File: src/rtl/stopwatch_ctrl_if.sv
// Control bus between the stopwatch sequencer (master) and the 8-bit counter core (slave).
interface stopwatch_ctrl_if;
   logic       ctr_ce;
   logic       ctr_up;
   logic       ctr_sclr;
   logic       ctr_load;
   logic [7:0] ctr_din;
   logic [7:0] count;

   modport master (
      output ctr_ce, ctr_up, ctr_sclr, ctr_load, ctr_din,
      input  count
   );

   modport slave (
      input  ctr_ce, ctr_up, ctr_sclr, ctr_load, ctr_din,
      output count
   );
endinterface

File: src/rtl/stopwatch_ctrl.sv
// Stopwatch sequencer: button events -> counter controls, 1 s tick prescaler, lap-hold display mux.
// Lap-hold logic is built only when STOPWATCH_LAP_EN is defined.
//
// state | meaning
// IDLE  | stopped, prescaler cleared, waiting for start
// RUN   | counting, display follows count
// PAUSE | stopped, prescaler holds its partial second
// LAP   | counting, display frozen on lap_reg
// DONE  | terminal value reached, only clear exits
module stopwatch_ctrl #(
   parameter int unsigned TICK_DIV  = 5_000_000,
   parameter logic [7:0]  MAX_COUNT = 8'd99
) (
   input  logic                    clk,
   input  logic                    reset_n,
   input  logic                    btn_start,
   input  logic                    btn_lap,
   input  logic                    btn_clear,
   input  logic                    dir_dn,
   stopwatch_ctrl_if.master        ctr,
   output logic [7:0]              display,
   output logic [2:0]              state,
   output logic                    done
);

   typedef enum logic [2:0] {
      S_IDLE  = 3'd0,
      S_RUN   = 3'd1,
      S_PAUSE = 3'd2,
      S_LAP   = 3'd3,
      S_DONE  = 3'd4
   } state_t;

   localparam logic [22:0] TICK_LAST = 23'(TICK_DIV - 1);

   state_t      st;
   logic [2:0]  btn_s;
   logic [2:0]  btn_q;
   logic [22:0] presc;
   logic        ev_clear;
   logic        ev_start;
   logic        ev_lap;
   logic        tick;
   logic        running;
   logic        at_term;

`ifdef STOPWATCH_LAP_EN
   logic [7:0]  lap_reg;
   logic        resume_lap;
`endif

   // btn_s is the sample flop, btn_q the previous value: {clear, start, lap}
   assign ev_clear = btn_s[2] & ~btn_q[2];
   assign ev_start = btn_s[1] & ~btn_q[1];
   assign ev_lap   = btn_s[0] & ~btn_q[0];

   assign tick    = (presc == TICK_LAST);
   assign running = (st == S_RUN) || (st == S_LAP);
   assign at_term = ctr.ctr_up ? (ctr.count == MAX_COUNT) : (ctr.count == 8'd0);

   assign ctr.ctr_ce  = tick & running & ~at_term;
   assign ctr.ctr_din = MAX_COUNT;
   assign state       = st;

`ifdef STOPWATCH_LAP_EN
   assign display = ((st == S_LAP) || ((st == S_PAUSE) && resume_lap)) ? lap_reg : ctr.count;
`else
   assign display = ctr.count;
`endif

   always_ff @(posedge clk) begin
      if (!reset_n) begin
         btn_s        <= '0;
         btn_q        <= '0;
         st           <= S_IDLE;
         presc        <= '0;
         ctr.ctr_up   <= 1'b1;
         ctr.ctr_sclr <= 1'b0;
         ctr.ctr_load <= 1'b0;
         done         <= 1'b0;
`ifdef STOPWATCH_LAP_EN
         lap_reg      <= '0;
         resume_lap   <= 1'b0;
`endif
      end else begin
         btn_s        <= {btn_clear, btn_start, btn_lap};
         btn_q        <= btn_s;
         ctr.ctr_sclr <= 1'b0;
         ctr.ctr_load <= 1'b0;

         if (ev_clear || (st == S_IDLE) || (st == S_DONE)) begin
            presc <= '0;
         end else if (running) begin
            presc <= tick ? '0 : presc + 23'd1;
         end

         if (ev_clear) begin
            st           <= S_IDLE;
            ctr.ctr_sclr <= 1'b1;
            done         <= 1'b0;
`ifdef STOPWATCH_LAP_EN
            resume_lap   <= 1'b0;
`endif
         end else begin
            case (st)
               S_IDLE: begin
                  if (ev_start) begin
                     st           <= S_RUN;
                     ctr.ctr_up   <= ~dir_dn;
                     ctr.ctr_load <= dir_dn;
                  end
               end
               S_RUN: begin
                  if (ev_start) begin
                     st <= S_PAUSE;
`ifdef STOPWATCH_LAP_EN
                     resume_lap <= 1'b0;
`endif
                  end else if (tick && at_term) begin
                     st   <= S_DONE;
                     done <= 1'b1;
                  end else if (ev_lap) begin
`ifdef STOPWATCH_LAP_EN
                     st      <= S_LAP;
                     lap_reg <= ctr.count;
`endif
                  end
               end
`ifdef STOPWATCH_LAP_EN
               S_LAP: begin
                  if (ev_start) begin
                     st         <= S_PAUSE;
                     resume_lap <= 1'b1;
                  end else if (tick && at_term) begin
                     st   <= S_DONE;
                     done <= 1'b1;
                  end else if (ev_lap) begin
                     st <= S_RUN;
                  end
               end
`endif
               S_PAUSE: begin
                  if (ev_start) begin
`ifdef STOPWATCH_LAP_EN
                     st <= resume_lap ? S_LAP : S_RUN;
`else
                     st <= S_RUN;
`endif
                  end
               end
               S_DONE: begin
                  st <= S_DONE;
               end
               default: st <= S_IDLE;
            endcase
         end
      end
   end

endmodule

File: src/flat_wrapper.sv
// flat-port wrapper written by rule: the top's interface ports become plain ports
module stopwatch_ctrl_flat 
#(
   parameter int unsigned TICK_DIV  = 5_000_000,
   parameter logic [7:0]  MAX_COUNT = 8'd99
)
  (clk, reset_n, btn_start, btn_lap, btn_clear, dir_dn, display, state, done, ctr_ctr_ce, ctr_ctr_up, ctr_ctr_sclr, ctr_ctr_load, ctr_ctr_din, ctr_count);
  stopwatch_ctrl_if ctr_i ();
  input  logic clk;
  input  logic reset_n;
  input  logic btn_start;
  input  logic btn_lap;
  input  logic btn_clear;
  input  logic dir_dn;
  output logic [7:0] display;
  output logic [2:0] state;
  output logic done;
  output wire logic [$bits(ctr_i.ctr_ce)-1:0] ctr_ctr_ce;
  output wire logic [$bits(ctr_i.ctr_up)-1:0] ctr_ctr_up;
  output wire logic [$bits(ctr_i.ctr_sclr)-1:0] ctr_ctr_sclr;
  output wire logic [$bits(ctr_i.ctr_load)-1:0] ctr_ctr_load;
  output wire logic [$bits(ctr_i.ctr_din)-1:0] ctr_ctr_din;
  input wire logic [$bits(ctr_i.count)-1:0] ctr_count;
  assign ctr_ctr_ce = ctr_i.ctr_ce;
  assign ctr_ctr_up = ctr_i.ctr_up;
  assign ctr_ctr_sclr = ctr_i.ctr_sclr;
  assign ctr_ctr_load = ctr_i.ctr_load;
  assign ctr_ctr_din = ctr_i.ctr_din;
  assign ctr_i.count = ctr_count;
  stopwatch_ctrl #(.TICK_DIV(TICK_DIV), .MAX_COUNT(MAX_COUNT)) u_core (.clk(clk), .reset_n(reset_n), .btn_start(btn_start), .btn_lap(btn_lap), .btn_clear(btn_clear), .dir_dn(dir_dn), .ctr(ctr_i), .display(display), .state(state), .done(done));
endmodule
File: config.mk
export PLATFORM = asap7
export DESIGN_NAME = stopwatch_ctrl_flat
export DESIGN_NICKNAME = d
export VERILOG_FILES = /design/src/rtl/stopwatch_ctrl_if.sv /design/src/rtl/stopwatch_ctrl.sv /design/src/flat_wrapper.sv
export SDC_FILE = /design/constraint.sdc
export NUM_CORES = 1
export LEC_CHECK = 0
export BUFFER_PORTS_ARGS = -buffer_cell BUFx4_ASAP7_75t_R
export CAP_MARGIN = 20
export CORE_ASPECT_RATIO = 2
export CORE_MARGIN = 1.5
export CORE_UTILIZATION = 40
export CORNER = BC
export CTS_BUF_LIST = BUFx4_ASAP7_75t_R
export DETAILED_ROUTE_END_ITERATION = 7
export PLACE_DENSITY = 0.6
export SETUP_SLACK_MARGIN = 2.0
export SYNTH_ARGS = -nofsm -noshare
export SYNTH_HDL_FRONTEND = slang
export SYNTH_SLANG_ARGS = --single-unit
export TNS_END_PERCENT = 1
File: constraint.sdc
# times in ps, capacitances in fF
create_clock -name clk -period 290 [get_ports clk]
set_clock_uncertainty 15 [all_clocks]
set_input_delay 58 -clock clk [delete_from_list [all_inputs] [get_ports clk]]
set_output_delay 58 -clock clk [all_outputs]
set_load 5 [all_outputs]
Word-level counts from Yosys, hierarchy flattened. Cells that the tools add are included. W data, S select, Z words.

Register bits after elaboration: 36. Bits of input ports: 14. Output and inout port bits: 24. Logic and storage cells: 49.

$add $sub $neg: 1. Equality and inequality tests: 8. Multiplexer cells: 7. Bitwise operators: 12. Reductions and logical operators: 13.

Operators by type and width (number): $add A23 B1 Y23 const B (1); $eq A23 B23 Y1 const B (1); $mux W23 (1); $mux W3 (3); $pmux W3 S3 (1); $eq A8 B7 Y1 const B (1); $logic_not A8 Y1 (1); $not A1 Y1 (8); $eq A3 B2 Y1 const B (2); $reduce_and A3 Y1 (2); $reduce_or A2 Y1 (3); $and A1 B1 Y1 (4); $reduce_or A4 Y1 (1); $eq A3 B1 Y1 const B (1); $eq A3 B3 Y1 const B (1); $logic_not A3 Y1 (1); $logic_or A1 B1 Y1 (3); $ne A3 B2 Y1 const B (1); $mux W1 (2); $ne A2 B1 Y1 const B (1); $reduce_and A2 Y1 (1); $logic_and A1 B1 Y1 (1).

Logic depth before layout (Yosys ltp). Gate-level depths: netlist (run 1).

Depth in word-level cells: 6. Depth in mapped cells: 6.

Least setup slack after synthesis (run 1). Ideal clock, no wire load.

Kind: reg-to-reg. Start: register u_core.st[2], in the netlist u_core.state[2]. End: register u_core.presc[15]. Setup time: 15.0 ps. Arrival time: 204.8 ps. Data required time: 260.0 ps. Path slack: 55.2 ps. Stages on the path, launching flop included: 7. Path buffers: 1. Clock period less this slack: 234.8 ps. Cells stage by stage: DFFHQNx1 -> INVx1 -> OR4x2 -> BUFx6f -> OR4x1 -> XOR2x2 -> AND2x2.

Cells in the longest elaborated chain, start to end: 4. Elaborated cells between the ends (all ways): 8.

RTL lines: start, declared (line stopwatch_ctrl.sv:36) `state_t st;`; start signal, assigned (line stopwatch_ctrl.sv:75) `st <= S_IDLE;`; start signal, assigned (line stopwatch_ctrl.sv:98) `st <= S_IDLE;`; start signal, assigned (line stopwatch_ctrl.sv:108) `st <= S_RUN;`; $logic_not A3 Y1 (line stopwatch_ctrl.sv:91) `if (ev_clear || (st == S_IDLE) || (st == S_DONE)) begin`; $logic_or A1 B1 Y1 (2 in a row) (line stopwatch_ctrl.sv:91); $reduce_or A2 Y1 (no line); end signal, assigned (line stopwatch_ctrl.sv:94) `presc <= tick ? '0 : presc + 23'd1;`; end, declared (line stopwatch_ctrl.sv:39) `logic [22:0] presc;`.

Several ways; a longest one is shown, not always the timed one. A chain may end at the register's enable or synchronous reset.

Worst setup path in the final report (run 1).
Start: register u_core.presc[9]. End: output port ctr_ctr_ce.

Cells in the longest elaborated chain, start to end: 3.

RTL lines: $eq A23 B23 Y1 (line stopwatch_ctrl.sv:57) `assign tick = (presc == TICK_LAST);`; $and A1 B1 Y1 (2 in a row) (line stopwatch_ctrl.sv:61) `assign ctr.ctr_ce = tick & running & ~at_term;`; end, declared (line flat_wrapper.sv:18) `output wire logic [$bits(ctr_i.ctr_ce)-1:0] ctr_ctr_ce;`.

Every way passes these cells.

==> metrics.md, run 1 <==
| Metric | Value |
|---|---|
| Initial Util | `41.6%` |
| CP Max Fanout | `4` |
| Mapped Area | `25.0 µm²` |
| Leakage | `17.8 nW` |
| Share of the synthesized area in the top cell type | `39.6%` |
| Class of the most critical setup path | `register to primary output` |
| CTS Sinks | `34` |
| Status | `complete, no violations` |
| Worst setup SP type | `register` |
| Tcrit/Tclk final | `97.6%` |
| Via/cell ratio | `5.49` |
| Most frequent cells in the layout | `DFFHQNx1 (34), BUFx4 (33), AND2x2 (18)` |
| Power density cells | `11,000 mW/mm²` |
| Fmax | `3530 MHz` |
| Clk root buf | `BUFx4` |
| Slowest stage delay, CP | `42 ps` |
| Critical path endpoint category | `primary output` |
| Commonest non-fill, non-tap cell in the layout | `DFFHQNx1` |
| R2r worst-path depth | `5` |
| Max Cap Viol | `0` |
| Wire per inst | `1.57 µm` |
| Worst EP required | `217 ps` |
| Syn Area/Cell | `0.126 µm²` |
| Vias in the first global route | `1,661` |
| Final hold vios | `0` |
| Largest net degree at the start of global routing | `17` |
| Area after DPL | `28.9 µm²` |
| Num CTS Buffers | `5` |
| Die Y | `14.2 µm` |
| Die area | `122 µm²` |
| Synth cell types | `24` |
| Minimum clock period | `283 ps` |
| Layout Cell Area excl Fill | `29.7 µm²` |
| Grt ovf | `0` |
| CTS tree | `built` |
| Core area | `60.1 µm²` |
| Register bit total from synthesis | `34` |
| Clock Latency Late Sink | `42 ps` |
| I/O pins | `38` |
| Number of nets in the layout | `234` |
| Hpwl dp | `374 µm` |
| Via count | `1,651` |
| Fin Setup TNS | `0 ps` |
| Top cells by area, synth | `DFFHQNx1 (40%), AND2x2 (6.3%), BUFx2 (5.5%), AND3x1 (5.2%), XOR2x2 (5.1%)` |
| Hold WC Path Type | `primary input to register` |
| Die width | `8.59 µm` |
| Final wirelength | `472 µm` |
| Mapped Cells | `198` |
| Post-DRT Antenna Nets | `0` |
| CTS H-Tree Depth | `2` |
| Slowest CP cell | `DFFHQNx1` |
| Starting DRT DRC Count | `19` |
| Sequential element share of the synthesized area | `39.6%` |
| Worst vdd ir | `7.69 mV` |
| Clk slew on worst S/H paths | `18 ps` |
| Area growth, synth to finish | `18.9%` |
| First-pass GRT wire length | `763 µm` |
| Yosys warning count | `1` |
| Slew @ Worst Pin | `46.2 ps` |
| DRC viols | `0` |
| Rel. slew slack | `85.6%` |
| Share of cells above drive strength 1 | `36.7%` |
| Largest area contributor in the netlist | `DFFHQNx1` |
| Final setup viols | `0` |
| Row count | `40` |
| GPL Wtd Cong | `0.473` |
| Hold path depth | `2` |
| CP Cell Sequence | `OR2x2, OR5x1, NOR2x1, AND5x1, BUFx4` |
| Longest Clk Path Bufs | `2` |
| Post_cts resized | `0` |
| Port bufs | `28` |
| Gr usage total | `4.87%` |
| RSZ-0062 raised after global routing | `false` |
| CP arrival | `210 ps` |
| Slew Limit Fails | `0` |
| First-pass iteration count of the detailed router | `3` |
| Final antenna diode count | `0` |
## routing by layer
layer / global-route usage, % / wire (µm) / up-vias
M2: 9.13 / 175 / 855
M6: 0 / 0 / 0
M5: 2.25 / 21 / 0
M3: 10.6 / 246 / 78
M1: - / - / 699
M4: 1.63 / 28 / 19
M7: 0 / 0 / -
## through the flow
stage	std cells	utilization (%)	setup slack (ps)	total power, mW	hold WS, ps
4_1_cts	300	49.4	4.16	0.329	15.3
6_report	301	49.5	6.96	0.326	16.0
5_1_grt	301	49.5	1.83	0.335	13.9
2_1_floorplan	204	-	55.2	0.212	19.1
3_5_place_dp	292	48.2	49.0	0.221	20.3
3_3_place_gp	292	48.2	49.8	0.221	20.0
## synthesized netlist by cell type
master     n
AND2x2    18
AO21x1     1
OAI21x1    9
BUFx2     19
XOR2x2     8
AND4x1     3
OR4x2      1
NOR2x1     5
TIEHIx1    1
TIELOx1    1
BUFx6f     1
OA211x2    3
XNOR2x2    2
DFFHQNx1  34
AND3x1    15
OA21x2     4
OR2x2      8
OR5x1     10
INVx1     16
NAND2x1   13
XNOR2x1    1
OR4x1     10
AND5x1     1
OR3x1     14
## timing repair
item | CTS | global route
setup buffers | 0 | 1
endpoints found under the setup margin | 0 | 1
hold buffers | 0 | 0
## worst paths after layout
path / slack, ps / to / startpoint
max: 7 / ctr_ctr_ce / u_core.presc[9]
min: 16 / u_core.ctr.ctr_load / dir_dn
max reg2reg: 60 / u_core.presc[17] / u_core.state[2]
min reg2reg: 20 / u_core.done / u_core.done
## cell type report
cell class | count | area, µm²
Fill cell | 318 | 30.3
Multi-Input combinational cell | 126 | 12.8
Sequential cell | 34 | 9.91
Timing Repair Buffer | 29 | 2.95
Tap cell | 80 | 2.33
Inverter | 16 | 0.700
Clock buffer | 5 | 0.510
Tie cell | 8 | 0.350
Clock inverter | 3 | 0.204
## cell families after synthesis
| family | after synthesis | share of synthesized area (%) |
|---|---|---|
| AND/OR/NAND/NOR | 98 | 36.4 |
| XOR/XNOR | 11 | 7.11 |
| buffers and inverters | 36 | 8.92 |
| other | 2 | 0.350 |
| flip-flops | 34 | 39.6 |
| AO/OA/AOI/OAI | 17 | 7.58 |
## flip-flops by register name (all words and copies together) (netlist names)
name                 count
u_core.done              1
u_core.ctr.ctr_sclr      1
u_core.ctr.ctr_up        1
u_core.btn_q             2
u_core.presc            23
u_core.state             3
u_core.btn_s             2
u_core.ctr.ctr_load      1
## critical path: cells and delay by family, from the launching register on
family,cells,cell delay [ps]
and+or+nand+nor,4,102
DFF,1,42
buffers and inverters,1,22
## power breakdown
part | total [mW] | internal (mW) | leakage, nW | switching [mW]
Combinational | 0.0344 | 0.0149 | 11.8 | 0.0195
Sequential | 0.180 | 0.178 | 5.55 | 0.00167
Clock | 0.112 | 0.0457 | 0.511 | 0.0665
Total | 0.326 | 0.239 | 17.8 | 0.0877
Power figures use the tool's default switching activity.
==> inputs of run 2 (changes only) <==
- CORE_MARGIN: 1.5 -> not set
==> run 2 against run 1 <==
Net effect:
- die area down 18%
- clock power barely moved
- count of clock-buffer cells in the layout rose by 1
- non-clock buffer count is 1 lower
- register-to-register slack worse by 3 ps
- setup slack better by 5.5 ps
- critical path type unchanged
- largest cell class unchanged
==> metrics.md, run 2 (same netlist as run 1, synthesis figures left out) <==
| Metric | Value |
|---|---|
| Status | `complete, no violations` |
| Wire per inst | `1.49 µm` |
| Switching pwr | `0.0821 mW` |
| Biggest register | `u_core.presc` |
| Critical Path Start | `u_core.presc[8]` |
| Hold wc startpoint | `reset_n` |
| Die Y | `13.2 µm` |
| Longest Clk Path Bufs | `2` |
| Clk slew on worst S/H paths | `16 ps` |
| Worst vdd ir | `5.72 mV` |
| CTS Sinks | `34` |
| CTS tree | `built` |
| Grt ovf | `0` |
| Critical path endpoint category | `primary output` |
| Final antenna diode count | `0` |
| Most frequent cells in the layout | `BUFx4 (34), DFFHQNx1 (34), AND2x2 (18)` |
| First-pass GRT wire length | `752 µm` |
| First-pass iteration count of the detailed router | `4` |
| Inst Count DP | `294` |
| Sw Ratio | `25.1%` |
| Gate power share | `10.4%` |
| Worst setup SP type | `register` |
| Worst R2R Start | `u_core.presc[4]` |
| Slew Limit Fails | `0` |
| Final wirelength | `450 µm` |
| Port bufs | `28` |
| Minimum clock period | `278 ps` |
| Hpwl dp | `354 µm` |
| Tcrit/Tclk final | `95.7%` |
| Via/cell ratio | `5.35` |
| Slew @ Worst Pin | `45.7 ps` |
| Class of the most critical setup path | `register to primary output` |
| Number of nets in the layout | `233` |
| Hold WC Path Type | `primary input to register` |
| Largest register FFs | `23` |
| Power density cells | `11,000 mW/mm²` |
| Clk root buf | `BUFx4` |
| Share of cells above drive strength 1 | `36.4%` |
| Clock Latency Late Sink | `41 ps` |
| Leakage | `17.7 nW` |
| Num CTS Buffers | `5` |
| Vias in the first global route | `1,674` |
| Fin Setup TNS | `0 ps` |
| Largest net degree at the start of global routing | `17` |
| Max Cap Viol | `0` |
| GPL Wtd Cong | `0.493` |
| Int Pwr | `0.245 mW` |
| Final hold vios | `0` |
| Fill cell instance count of the final layout | `334` |
| Row count | `41` |
| Finished Layout Cells | `302` |
| Initial Util | `40.6%` |
| CTS H-Tree Depth | `2` |
| Die area | `100 µm²` |
| Fmax | `3600 MHz` |
| Area growth, synth to finish | `18.8%` |
| Sequential power share | `55.1%` |
| Gr usage total | `5.89%` |
| Post-DRT Antenna Nets | `0` |
| Hold_ws | `14.6 ps` |
| Final setup viols | `0` |
| Core area | `61.6 µm²` |
| CP arrival | `205 ps` |
| Worst EP required | `217 ps` |
| Starting DRT DRC Count | `26` |
| Die width | `7.59 µm` |
| RSZ-0062 raised after global routing | `false` |
| Clock power share | `34.5%` |
| CP Max Fanout | `4` |
| Via count | `1,617` |
| I/O pins | `38` |
| Rel. slew slack | `85.7%` |
| DRC viols | `0` |
-- run 2: changes by cell type in the layout (fill, tap and decap cells not counted) --
cell   delta
BUFx3     -1
BUFx4     +1
INVx4     -1
-- run 2: timing repair --
item,in CTS,in global routing
setup buffers,0,0
hold buffers,0,0
endpoints found under the hold margin,0,0
gates resized for setup,0,0
setup endpoints to repair,0,1
-- run 2: path summary, 6_finish.rpt --
check	endpoint	slack, ps	depth (start not counted)
worst max-delay path	ctr_ctr_ce	12	5
worst min-delay path	u_core.ctr.ctr_up	15	2
worst max register to register	u_core.presc[15]	58	5
worst min register to register	u_core.done	21	1
-- run 2: power groups by stage --
stage	logic, mW	registers (mW)	clock network (mW)
after global routing	0.0356	0.180	0.121
final	0.0341	0.180	0.113
after floorplan	0.0258	0.186	0
after CTS	0.0344	0.180	0.116
after global placement	0.0343	0.186	0
after detailed placement	0.0343	0.186	0
-- run 2: final cells by class --
cell class	instances	area [µm²]	area share, %
clock buffers	6	0.612	2.06
clock inverters	2	0.117	0.392
inverters	16	0.700	2.35
multi-input cells	126	12.8	43.0
flip-flops and latches	34	9.91	33.3
well taps	82	2.39	8.04
tie cells	8	0.350	1.18
repair buffers	28	2.86	9.61
-- run 2: per-stage QoR --
stage               util (%)  setup slack [ps]  area, µm²  power, mW
floorplan                  -              55.2       25.3      0.212
global route            48.3              7.24       29.7      0.336
detailed placement      47.1              50.6       29.0      0.221
CTS                     48.3              6.12       29.7      0.330
finish                  48.3              12.4       29.7      0.327
global placement        47.1              50.5       29.0      0.221
-- run 2: layer usage --
metal,vias up,wire [µm],global-route usage [%]
M4,15,33,2.34
M1,697,-,-
M2,840,152,10.4
M7,-,0,0
M5,0,15,2.74
M6,0,0,0
M3,65,248,13.0
-- run 2: critical path: stages (launching register included) --
cell,delay (ps)
DFFHQNx1,44
OR2x2,23
OR5x1,34
NOR2x1,9
AND5x1,30
BUFx4,22
==> inputs of run 3 (changes only) <==
- ABC_AREA: not set -> 1
- CORE_UTILIZATION: 40 -> 47
- PLACE_DENSITY: 0.6 -> 0.67
==> run 3 against run 2 <==
Net effect:
- power up 2.7%
- sequential share of layout area down 6.1 points
- cell count up 22%
- sequential cell count unchanged
- sequential power about the same
- count of clock-buffer cells in the layout down 1
- synthesized cell count up 31%
- critical path depth up 2
- first-iteration DRC count down 12%
==> metrics.md, run 3 <==
| Metric | Value |
|---|---|
| Status | `complete, no violations` |
| Die width | `7.79 µm` |
| Share of cells above drive strength 1 | `29.6%` |
| Wire per inst | `1.46 µm` |
| Number of nets in the layout | `297` |
| Grt M4 use | `2.37%` |
| Hold wc startpoint | `reset_n` |
| Area after DPL | `35.7 µm²` |
| Longest Clk Path Bufs | `2` |
| Minimum clock period | `271 ps` |
| Place WS | `54.9 ps` |
| CTS tree | `built` |
| Mapped Area | `31.5 µm²` |
| Top cells by area, synth | `DFFHQNx1 (31%), NOR2x1 (12%), NAND2x1 (6.1%), NAND3x1 (5.6%), INVx1 (5.0%)` |
| Worst EP required | `217 ps` |
| Critical path endpoint category | `primary output` |
| Final hold vios | `0` |
| Routing usage on M3 | `17.5%` |
| Global routing usage on M2 | `10.3%` |
| CTS Sinks | `34` |
| Class of the most critical setup path | `register to primary output` |
| Syn Area/Cell | `0.122 µm²` |
| Slew Limit Fails | `0` |
| Largest area contributor in the netlist | `DFFHQNx1` |
| Gr busiest metal | `M3` |
| Mapped Cells | `259` |
| Core area | `64.9 µm²` |
| Ys flop type | `DFFHQNx1` |
| Power density cells | `9180 mW/mm²` |
| DRC viols | `0` |
| Num CTS Buffers | `5` |
| Slew @ Worst Pin | `71.9 ps` |
| Max Cap Viol | `0` |
| Clk slew on worst S/H paths | `17 ps` |
| First-pass GRT wire length | `890 µm` |
| Via/cell ratio | `5.24` |
| Tcrit/Tclk final | `93.4%` |
| Fmax | `3690 MHz` |
| Most frequent cells in the layout | `NOR2x1 (44), INVx1 (36), BUFx4 (33)` |
| Fin Setup TNS | `0 ps` |
| Area growth, synth to finish | `16.0%` |
| Vias in the first global route | `2,040` |
| Rel. slew slack | `77.5%` |
| Row count | `42` |
| Setup WS post-layout | `19.0 ps` |
| First-pass iteration count of the detailed router | `2` |
| Critical Path Start | `u_core.presc[10]` |
| Share of the synthesized area in the top cell type | `31.5%` |
| CP arrival | `198 ps` |
| Top cells by count, synth | `NOR2x1 (44), INVx1 (36), DFFHQNx1 (34)` |
| DR WL M3 | `332 µm` |
| Commonest non-fill, non-tap cell in the layout | `NOR2x1` |
| I/O pins | `38` |
| Via count | `1,930` |
| Biggest register | `u_core.presc` |
| Hpwl dp | `466 µm` |
| Hold_ws | `12.7 ps` |
| Clock Latency Late Sink | `42 ps` |
| Final antenna diode count | `0` |
| Largest register FFs | `23` |
| Final wirelength | `538 µm` |
| Gr usage total | `6.96%` |
| RSZ-0062 raised after global routing | `false` |
| WL M4 | `27 µm` |
| Hold WC Path Type | `primary input to register` |
| Post-synthesis async set-or-reset flop share | `0%` |
| Port bufs | `28` |
| Initial Util | `48.6%` |
| Die Y | `13.6 µm` |
| Sequential element share of the synthesized area | `31.5%` |
| CTS H-Tree Depth | `2` |
| Synth cell types | `33` |
| Yosys warning count | `1` |
| Register bit total from synthesis | `34` |
| Clk root buf | `BUFx4` |
| Worst setup SP type | `register` |
| Post-DRT Antenna Nets | `0` |
| Leakage | `20.7 nW` |
| CP Max Fanout | `4` |
| M2 wire length | `156 µm` |
| Worst vdd ir | `5.63 mV` |
| Worst R2R Start | `u_core.presc[10]` |
| Inst Count DP | `359` |
| Power Total | `0.336 mW` |
| Most frequent cell after synthesis | `NOR2x1` |
| Die area | `106 µm²` |
| Grt ovf | `0` |
| Finished Layout Cells | `368` |
| Layout Cell Area excl Fill | `36.6 µm²` |
| Util after Layout | `56.4%` |
| Starting DRT DRC Count | `23` |
| Largest net degree at the start of global routing | `13` |
| Final setup viols | `0` |
| GPL Wtd Cong | `0.527` |
[run 3: path summary, 6_finish.rpt]
path | cells past startpoint | end | slack (ps)
min reg2reg | 1 | u_core.done | 22
min | 2 | u_core.ctr.ctr_up | 13
max reg2reg | 8 | u_core.presc[22] | 82
max | 7 | ctr_ctr_ce | 19
[run 3: routing by layer]
layer	part of all wire, %	vias to the layer above
M1	-	831
M2	29	1010
M3	62	65
M4	5.0	24
M5	4.1	0
M6	0	0
M7	0	-
[run 3: power breakdown]
group	internal [mW]	switching, mW
clock	0.0474	0.0681
sequential	0.178	0.00191
combinational	0.0158	0.0242
total	0.241	0.0942
[run 3: final cells by class]
| type | count | area (µm²) |
|---|---|---|
| clock buffer | 5 | 0.510 |
| clock inverter | 3 | 0.248 |
| fill | 396 | 28.3 |
| inverter | 39 | 1.78 |
| multi-input combinational | 164 | 18.2 |
| sequential | 34 | 9.97 |
| tap | 84 | 2.45 |
| tie | 8 | 0.350 |
| timing repair buffer | 31 | 3.12 |
[run 3: kinds of logic after synthesis]
family | after synthesis | synth area share, %
buf+inv | 59 | 10.7
compound gates | 27 | 10.4
flops | 34 | 31.5
xor+xnor | 6 | 3.05
other cells | 2 | 0.278
simple gates | 131 | 44.2
[run 3: worst max-delay path: stages (launching register included)]
cell      delay [ps]
DFFHQNx2          51
INVx1             16
NOR2x1            10
NAND2x1           14
NOR2x1            11
NAND3x1           17
AOI211x1          11
BUFx4             25
[run 3: repair_timing]
action / 4_1_cts / 5_1_grt
setup endpoints to repair: 0 / 1
setup buffers: 0 / 1
gates resized for setup: 0 / 4
hold buffers: 0 / 0
